File: src/rtl/mdr_mem_if.sv
// Memory data register that owns the memory-side req/ack handshake.
// It supports sized, lane-aligned and extended transfers, and detects misalignment and ack timeouts.
module mdr_mem_if #(
  parameter int DATA_WIDTH = 32,
  parameter int TIMEOUT    = 15,
  parameter int TO_W       = 4
) (
  input  logic                              clock,
  input  logic                              clear,
  input  logic [DATA_WIDTH-1:0]             bus_in,
  input  logic                              MDRin,
  input  logic                              MDRout,
  output logic [DATA_WIDTH-1:0]             bus_out,
  input  logic                              rd_start,
  input  logic                              wr_start,
  input  logic [1:0]                        size,
  input  logic                              sign_ext,
  input  logic [$clog2(DATA_WIDTH/8)-1:0]   offset,
  output logic                              mem_req,
  output logic                              mem_we,
  output logic [DATA_WIDTH/8-1:0]           mem_be,
  output logic [DATA_WIDTH-1:0]             mem_wdata,
  input  logic [DATA_WIDTH-1:0]             mem_rdata,
  input  logic                              mem_ack,
  output logic                              busy,
  output logic                              done,
  output logic                              err,
  output logic [DATA_WIDTH-1:0]             mdr
);

  localparam int BW = DATA_WIDTH / 8;
  localparam int OW = $clog2(BW);

  typedef enum logic [1:0] {IDLE, REQ, DONE, ERR} state_t;

  state_t          state, next;
  logic [TO_W-1:0] cnt;
  logic [1:0]      size_q;
  logic            sext_q;
  logic [OW-1:0]   off_q;
  logic            start, legal, timeout;
  logic [BW-1:0]   be_new;
  logic [DATA_WIDTH-1:0] shifted, rd_ext;

  assign start   = rd_start ^ wr_start;
  assign legal   = (size == 2'b00) ||
                   (size == 2'b01 && !offset[0]) ||
                   (size == 2'b10 && offset == '0);
  assign timeout = (cnt == TO_W'(TIMEOUT - 1));
  assign busy    = (state == REQ) || (state == DONE);
  assign bus_out = MDRout ? mdr : '0;

  always_comb begin
    be_new = '1;
    case (size)
      2'b00:   be_new = BW'(1) << offset;
      2'b01:   be_new = BW'(3) << offset;
      default: be_new = '1;
    endcase
  end

  // Read path uses the offset/size/sign latched at start, so the inputs may change mid-transaction.
  always_comb begin
    shifted = mem_rdata >> {off_q, 3'b000};
    case (size_q)
      2'b00:   rd_ext = {{(DATA_WIDTH-8){sext_q & shifted[7]}}, shifted[7:0]};
      2'b01:   rd_ext = {{(DATA_WIDTH-16){sext_q & shifted[15]}}, shifted[15:0]};
      default: rd_ext = shifted;
    endcase
  end

  always_comb begin
    next = state;
    case (state)
      IDLE: begin
        if (start)                    next = legal ? REQ : ERR;
        else if (rd_start && wr_start) next = ERR;
      end
      REQ: begin
        if (mem_ack)      next = DONE;
        else if (timeout) next = ERR;
      end
      DONE:    next = IDLE;
      ERR:     next = IDLE;
      default: next = IDLE;
    endcase
  end

  always_ff @(posedge clock or negedge clear) begin
    if (!clear) state <= IDLE;
    else        state <= next;
  end

  always_ff @(posedge clock or negedge clear) begin
    if (!clear) begin
      mdr       <= '0;
      cnt       <= '0;
      mem_req   <= 1'b0;
      mem_we    <= 1'b0;
      mem_be    <= '0;
      mem_wdata <= '0;
      done      <= 1'b0;
      err       <= 1'b0;
      size_q    <= 2'b00;
      sext_q    <= 1'b0;
      off_q     <= '0;
    end else begin
      done <= (next == DONE);
      case (state)
        IDLE: begin
          if (MDRin) mdr <= bus_in;
          if (start) err <= 1'b0;
          if (next == REQ) begin
            mem_req   <= 1'b1;
            mem_we    <= wr_start;
            mem_be    <= be_new;
            mem_wdata <= mdr << {offset, 3'b000};
            cnt       <= '0;
            size_q    <= size;
            sext_q    <= sign_ext;
            off_q     <= offset;
          end
        end
        REQ: begin
          if (mem_ack) begin
            mem_req <= 1'b0;
            if (!mem_we) mdr <= rd_ext;
          end else if (timeout) begin
            mem_req <= 1'b0;
          end else begin
            cnt <= cnt + 1'b1;
          end
        end
        default: ;
      endcase
      if (next == ERR) err <= 1'b1;
    end
  end

endmodule

File: config.mk
export PLATFORM = asap7
export DESIGN_NAME = mdr_mem_if
export DESIGN_NICKNAME = d
export VERILOG_FILES = /design/src/rtl/mdr_mem_if.sv
export SDC_FILE = /design/constraint.sdc
export NUM_CORES = 1
export LEC_CHECK = 0
export BUFFER_PORTS_ARGS = -buffer_cell BUFx3_ASAP7_75t_R
export CORE_ASPECT_RATIO = 0.8
export CORE_MARGIN = 2.5
export CORE_UTILIZATION = 45
export CORNER = TC
export DETAILED_ROUTE_END_ITERATION = 10
export PLACE_DENSITY = 0.71
export SLEW_MARGIN = 5
export SYNTH_ARGS = -nofsm -noshare
export SYNTH_HDL_FRONTEND = slang
export SYNTH_SLANG_ARGS = --single-unit
File: constraint.sdc
# times in ps, capacitances in fF
create_clock -name clock -period 620 [get_ports clock]
set_input_delay 62 -clock clock [delete_from_list [all_inputs] [get_ports clock]]
set_output_delay 62 -clock clock [all_outputs]
set_load 2 [all_outputs]
* Word level (Yosys, flattened, before mapping) *
Cells that the tools add are included.

operators by class
  equality and inequality tests = 17
  shifts and indexed selects = 4
  reductions and logical operators = 20
  add/sub/neg operators = 1
  muxes and demuxes = 24
  bitwise logic cells = 3

operator list
  kind                                                  number
  two-way mux 32 bit                                    4
  one-hot mux 32 bit (2 select lines)                   2
  << shifter 32 x 5 -> 32 bit                           1
  right shift 32 x 5 -> 32 bit                          1
  one-hot mux 4 bit (2 select lines)                    2
  two-way mux 4 bit                                     3
  != test 2 bit (second input constant)                 6
  equality test 2 bit (second input constant)           5
  two-way mux 2 bit                                     5
  equality test 2 x 1 -> 1 bit (second input constant)  4
  zero test 2 bit                                       4
  AND reduction 4 bit                                   2
  two-way mux 1 bit                                     6
  one-hot mux 2 bit (3 select lines)                    1
  nonzero test 2 bit                                    3
  adder 4 x 1 -> 4 bit (second input constant)          1
  equality test 4 bit (second input constant)           1
  AND reduction 2 bit                                   2
  << shifter 1 x 2 -> 4 bit (first input constant)      1
  << shifter 2 x 2 -> 4 bit (first input constant)      1
  logical AND 1 bit                                     3
  logical OR 1 bit                                      3
  != test 3 bit (second input constant)                 1
  AND reduction 3 bit                                   1
  5 further kinds                                       6

word-level totals
  input port bits = 76
  bits in registers = 83
  output and inout port bits = 105

* Logic depth before layout (Yosys ltp) *
Gate-level depths: netlist (run 1).

  depth in word-level cells = 10
  gate-level depth with buffers = 8
  gate-level depth less buffers = 5

* Least setup slack after synthesis (run 1) *
OpenSTA, ideal clock, no wires.

  path type = reg2reg
  start point = register state[1]
  end point = register cnt[3]
  cell stages (with the launch flop) = 8
  arrival time = 267.8 ps
  path buffers = 2
  setup slack = 332.1 ps
  path through = DFFASRHQNx1 > BUFx6f > OA211x2 > OA211x2 > OR5x1 > BUFx3 > OAI21x1 > AND3x2

on the way
  longest elaborated chain between the ends = 6

ends and longest elaborated chain
  item                                                  RTL line  text
  start: declaration                                    36        state_t state, next;
  start signal: assignment                              91        else state <= next;
  equality test 2 bit (tied with other cells)           74        case (state)
  OR reduction 2 bit (no line) (tied with other cells)  -
  one-hot mux 2 bit (3 select lines)                    74
  equality test 2 x 1 -> 1 bit                          113       if (next == REQ) begin
  != test 2 bit (no line)                               -
  AND reduction 4 bit (no line)                         -
  end signal: assignment                                131       cnt <= cnt + 1'b1;
  end: declaration                                      37        logic [TO_W-1:0] cnt;

Several ways; a longest one is shown, not always the timed one.
A chain may end at the register's enable or synchronous reset.

* Worst setup path after layout (run 1) *
  start point = register state[1]
  end point = register mem_wdata[21]

on the way
  longest elaborated chain between the ends = 5

ends and longest elaborated chain
  item                                                  RTL line  text
  equality test 2 bit (tied with other cells)           74
  OR reduction 2 bit (no line) (tied with other cells)  -
  one-hot mux 2 bit (3 select lines)                    74
  equality test 2 x 1 -> 1 bit                          113
  AND reduction 2 bit (no line) (*)                     -
  end signal: assignment                                117       mem_wdata <= mdr << {offset, 3'b000};
  end: declaration                                      22        output logic [DATA_WIDTH-1:0] mem_wdata,

Mark *: on every way between the ends. The rest lies on a longest branch, timed or not.

==> results_dict.tcl, run 1 <==
set metrics [dict create \
    syn_to_final_growth_pct 24.5 \
    grt_pass1_wl_mm 3.55 \
    m3_length_um 963 \
    critPathLaunchType "flop" \
    hold_violations 0 \
    vdd_drop_max_uv 3010 \
    cts_setup_buffers 0 \
    clk_path_buf_depth 2 \
    coreArea_sq_um 180 \
    cts_made_buffers 9 \
    numPortBuffers 180 \
    ys_types 29 \
    critPathMaxFanout 33 \
    routed.top_layer "M6" \
    initial_core_util_pct 46.1 \
    post_synth_fa_ha_maj_area_fraction_pct 0 \
    antenna_left 0 \
    routed-wl-m4_um 432 \
    final_util_pct 57.4 \
    vias_per_cell 6.90 \
    critPathBufInv 0 \
    routedWlPerCell_um 2.45 \
    yosys_register_bits 83 \
    synth_seq_area_share_pct 38.0 \
    routabilityCongestion 0.591 \
    synth_top_cell_area_share_pct 38.0 \
    drt-m2-wl_um 891 \
    htree_levels 3 \
    final_area_sq_um 103 \
    slowest_delay_ps 94 \
    drive_gt1_share_pct 37.4 \
    crit_slowest_cell "DFFASRHQNx1" \
    path_clk_slew_ps 28 \
    io_pins 181 \
    finalWorstPathRequiredPeriod_ps 397 \
    cts_tree "built" \
    cp-startpoint "state[1]" \
    power.density_nw_per_um2 10300 \
    worst_setup_path_end_kind "flop" \
    grt.total_usage_pct 8.11 \
    dr.pass1.iters 4 \
    die_w_um 20.2 \
    clock-root-buffer "BUFx4" \
    rsz0062_at_grt "no" \
    dieArea_sq_um 345 \
    synth-simple-area-share_pct 22.7 \
    min_path_type "in2reg" \
    timing.setup.tns_ps 0 \
    wl_mm 2.41 \
    drv_cap 0 \
    yosysWarnings 1 \
    setup_viol 0 \
    timing.fmax_ghz 2.52 \
    synth_xor_area_share_pct 0.194 \
    grt_pass1_vias 6031 \
    overflow 0 \
    grt_max_degree 84 \
    vias 6766 \
    diodes 0 \
    dr.first_iter.drc_count 245 \
    yosys-top-cells-area "DFFASRHQNx1 38%, AND2x2 7.4%, INVx1 6.6%, AO21x1 6.2%, AOI221x1 6.2%" \
    p_leak_nw 74.6 \
    required_ps 665 \
    crit_arrival_ps 442 \
    clock_latency_ps 67 \
    crit_family "compound AO/OA/AOI/OAI gates" \
    path_common_cell "OA211x2" \
    ctsResizeCount 0 \
    worst_pin_slew_ps 269 \
    clock_skew_ps 5.03 \
    synth_area_leader_cell "DFFASRHQNx1" \
    die_h_um 17.1 \
    synth_comb_area_leader "compound AO/OA/AOI/OAI gates" \
    avgSynthCellArea_sq_um 0.125 \
    cts_hold_buf 0 \
    clkSinkCount 83 \
    slew_headroom_pct 15.9 \
    reg2reg_from "state[1]" \
    setup.worst_path.class "reg2reg" \
    status "complete, no violations" \
    final_nets 964 \
    hp-start "mem_ack" \
    dpl_cell_area_sq_um 101 \
    fin_crit_sh_pct 64.0 \
    route.detailed.drc 0 \
    fp-row-count 44 \
    synth_area_sq_um 82.8 \
    cp_cell_sequence "OA211x2 > OAI21x1 > NOR2x1 > OA211x2 > AOI21x1" \
    drv_slew 0 \
    dpl.hpwl_mm 1.94 \
    syn_inst 661 \
    synth-compound-area-share_pct 27.9 \
]
==> registers in the layout, summed over array words and instances, names as in the netlist <==
register   count
mem_req        1
mem_we         1
mem_be         4
sext_q         1
done           1
off_q          2
cnt            4
state          2
mdr           32
err            1
mem_wdata     32
size_q         2
==> metrics by stage <==
stage               worst slack, ps  hold WS [ps]  std cells  power, mW
floorplan                       332          40.8        743      0.774
global placement                239          56.6        965      0.965
detailed placement              236          56.8        965      0.969
CTS                             229          10.5        981       1.07
global route                    209          8.42        981       1.11
finish                          223          11.8        981       1.07
==> kinds of logic after synthesis <==
logic type	Yosys count
xor gates and xnor gates	1
other	1
DFF	83
AOI/OAI and AO/OA	188
buffers and inverters	174
and+or+nand+nor	214
==> worst paths after layout <==
| check | to | slack (ps) | depth (start not counted) |
|---|---|---|---|
| worst max-delay path | mem_wdata[21] | 223 | 5 |
| worst min-delay path | done | 12 | 2 |
| worst max register to register | mem_wdata[21] | 223 | 5 |
| worst min register to register | mem_wdata[0] | 56 | 1 |
| max in group asynchronous | mdr[21] | 516 | 1 |
| min in group asynchronous | mem_wdata[13] | 33 | 1 |
==> routing by layer <==
layer | up-vias | global-route usage [%]
M7 | - | 0
M6 | 0 | 0
M5 | 6 | 2.48
M4 | 93 | 6.08
M3 | 528 | 13.3
M2 | 3599 | 18.4
M1 | 2540 | -
==> report_power, final <==
part | internal (mW) | total (mW) | switching (mW)
Clock | 0.0448 | 0.106 | 0.0617
Sequential | 0.266 | 0.350 | 0.0842
Combinational | 0.294 | 0.609 | 0.316
==> cells in the mapped netlist, drive strengths merged <==
master,instances
AO221,1
OA22,1
BUF,49
AND3,43
AO31,1
INV,125
OR3,20
AND2,70
DFFASRHQN,83
AOI211,10
OR4,1
NOR2,12
AO211,1
AOI221,25
OR5,1
OA21,19
OR2,12
XOR2,1
OAI21,14
AO21,59
TIEHI,1
AO22,9
AOI21,20
NAND2,55
OA211,28
==> placed cells by master, fill, tap and decap left out, types with 9 or more instances in the layout <==
cell         netlist  final
NOR2x1            12     12
OA211x2           28     28
AOI21x1           20     20
AND3x1            42     42
AND2x2            70     70
OR2x2             12     12
DFFASRHQNx1       83     83
OR3x1             20     20
OAI21x1           14     14
AO22x1             9      9
AO21x1            59     59
OA21x2            19     19
BUFx3              5    183
INVx1            124    124
AOI221x1          25     25
NAND2x1           55     55
BUFx4              0      9
AOI211x1          10     10
TIEHIx1            1     83
==> final cells by class <==
cell class,count,area (sq um)
clock inverters,5,0.525
flip-flops and latches,83,31.5
well taps,88,2.57
tie cells,83,3.63
multi-input cells,403,42.1
repair buffers,183,16.0
fillers,1076,76.6
inverters,125,5.48
clock buffers,11,1.33
(Power assumes the default switching activity.)
==> run 2: changes to the inputs <==
PLACE_DENSITY = 0.74   (was 0.71)
clock period = 350 ps   (was 620 ps; I/O delays follow)
==> run 2 against run 1 <==
Effect of this change:
- via count rose by 0.96%
- utilization rose by 1.1 points
- fmax rose by 31%
- critical path depth is 1 higher
- register-to-register slack lost 180 ps
- wire length is 0.71% higher
- critical endpoint is now mem_wdata[9]
==> results_dict.tcl, run 2 (same netlist as run 1, synthesis figures left out) <==
set metrics [dict create \
    cts_made_buffers 9 \
    status "complete, no violations" \
    fin_crit_sh_pct 86.5 \
    routabilityCongestion 0.575 \
    cts_setup_buffers 0 \
    vias_per_cell 6.80 \
    worst_pin_slew_ps 268 \
    coreArea_sq_um 180 \
    finalWorstPathRequiredPeriod_ps 303 \
    dr.pass1.iters 4 \
    final_common_cell "BUFx3" \
    drv_cap 0 \
    final_util_pct 58.4 \
    worst-r2r-setup-slack_ps 47 \
    power_frac_comb_pct 58.5 \
    p_int_mw 1.09 \
    timing.setup.tns_ps 0 \
    crit_arrival_ps 351 \
    drive_gt1_share_pct 39.0 \
    switchingPower_uw 807 \
    min_path_type "in2reg" \
    worst_setup_path_end_kind "flop" \
    grt_pass1_wl_mm 3.59 \
    crit_slowest_cell "DFFASRHQNx1" \
    totalPowerFinal_mw 1.90 \
    final_nets 987 \
    numPortBuffers 180 \
    dpl.hpwl_mm 1.97 \
    cp_cell_sequence "OA211x2 > OAI21x1 > NOR2x1 > BUFx3 > AND3x1 > AO21x1" \
    io_pins 181 \
    clk_path_buf_depth 2 \
    cts_tree "built" \
    reg_top3 "mdr x32, mem_wdata x32" \
    setup.worst_path.class "reg2reg" \
    sw_frac_of_total_pct 42.5 \
    setup_viol 0 \
    clock_skew_ps 4.69 \
    slowest_delay_ps 74 \
    drv_slew 0 \
    vias 6831 \
    initial_core_util_pct 46.1 \
    dpl_cell_area_sq_um 103 \
    p_leak_nw 77.1 \
    dr.first_iter.drc_count 236 \
    antenna_left 0 \
    dieArea_sq_um 345 \
    grt_max_degree 84 \
    p_seq_share_pct 32.1 \
    routedWlPerCell_um 2.41 \
    syn_to_final_growth_pct 26.8 \
    clock-root-buffer "BUFx4" \
    die_w_um 20.2 \
    cts_hold_buf 9 \
    pwr-share-clk_pct 9.3 \
    crit_family "simple AND/OR/NAND/NOR gates" \
    required_ps 399 \
    final_area_sq_um 105 \
    diodes 0 \
    htree_levels 3 \
    path_clk_slew_ps 26 \
    fillCellCount 1058 \
    ctsResizeCount 0 \
    fp-row-count 44 \
    slew_headroom_pct 16.4 \
    grt.total_usage_pct 8.19 \
    die_h_um 17.1 \
    critPathBufInv 1 \
    hold_violations 0 \
    clkSinkCount 83 \
    overflow 0 \
    clock_latency_ps 66 \
    critPathLaunchType "flop" \
    wl_mm 2.42 \
    layout_common_cells "193 x BUFx3, 124 x INVx1, 83 x DFFASRHQNx1, 83 x TIEHIx1, 70 x AND2x2" \
    rsz0062_at_grt "no" \
    grt_pass1_vias 6064 \
    critPathMaxFanout 20 \
    timing.fmax_ghz 3.30 \
    route.detailed.drc 0 \
    power.density_nw_per_um2 18100 \
    vdd_drop_max_uv 6000 \
]
run 2: area by class of cell:
class	instances	area (sq um)	share of cell area, %
Multi-Input combinational cell	403	42.1	40.1
Sequential cell	83	31.5	30.0
Timing Repair Buffer	206	18.1	17.2
Inverter	125	5.48	5.22
Tie cell	83	3.63	3.46
Tap cell	88	2.57	2.44
Clock buffer	15	1.66	1.58
Clock inverter	1	0.0729	0.0694
run 2: worst register-to-register path, stage delays in order (launching register included):
cell	delay, ps
DFFASRHQNx1	74
OA211x2	37
OAI21x1	17
NOR2x1	48
BUFx3	58
AND3x1	34
AO21x1	16
run 2: metrics by stage:
stage               std cells  hold WS [ps]  setup WS [ps]
detailed placement        978          57.4           52.7
finish                   1004          1.95           47.4
global placement          978          57.1           59.3
global route             1004         0.112           33.3
floorplan                 743          13.8           62.1
CTS                      1003         0.250           48.0
run 2: path summary, 6_finish.rpt:
check,from,end,depth (start not counted)
worst max-delay path,state[0],mem_wdata[9],6
worst min-delay path,mem_rdata[30],mdr[30],3
worst max register to register,state[0],mem_wdata[9],6
worst min register to register,mem_wdata[3],mem_wdata[3],1
max in group asynchronous,clear,mdr[6],1
min in group asynchronous,clear,mem_wdata[6],1
run 2: layer usage:
metal | wire [um] | track usage [%] | part of all wire [%] | up-vias
M1 | - | - | - | 2586
M2 | 961 | 19.7 | 40 | 3643
M3 | 958 | 13.1 | 40 | 504
M4 | 385 | 5.30 | 16 | 92
M5 | 117 | 2.54 | 4.8 | 4
M6 | 0 | 0 | 0 | 2
M7 | 0 | 0 | 0 | -
run 2: power by group through the flow:
stage          Sequential [mW]  Clock, mW  Combinational [mW]
6_report                 0.611      0.178                1.11
5_1_grt                  0.618      0.186                1.18
4_1_cts                  0.608      0.179                1.12
3_5_place_dp             0.616          0                1.12
3_3_place_gp             0.616          0                1.11
2_1_floorplan            0.574          0               0.797
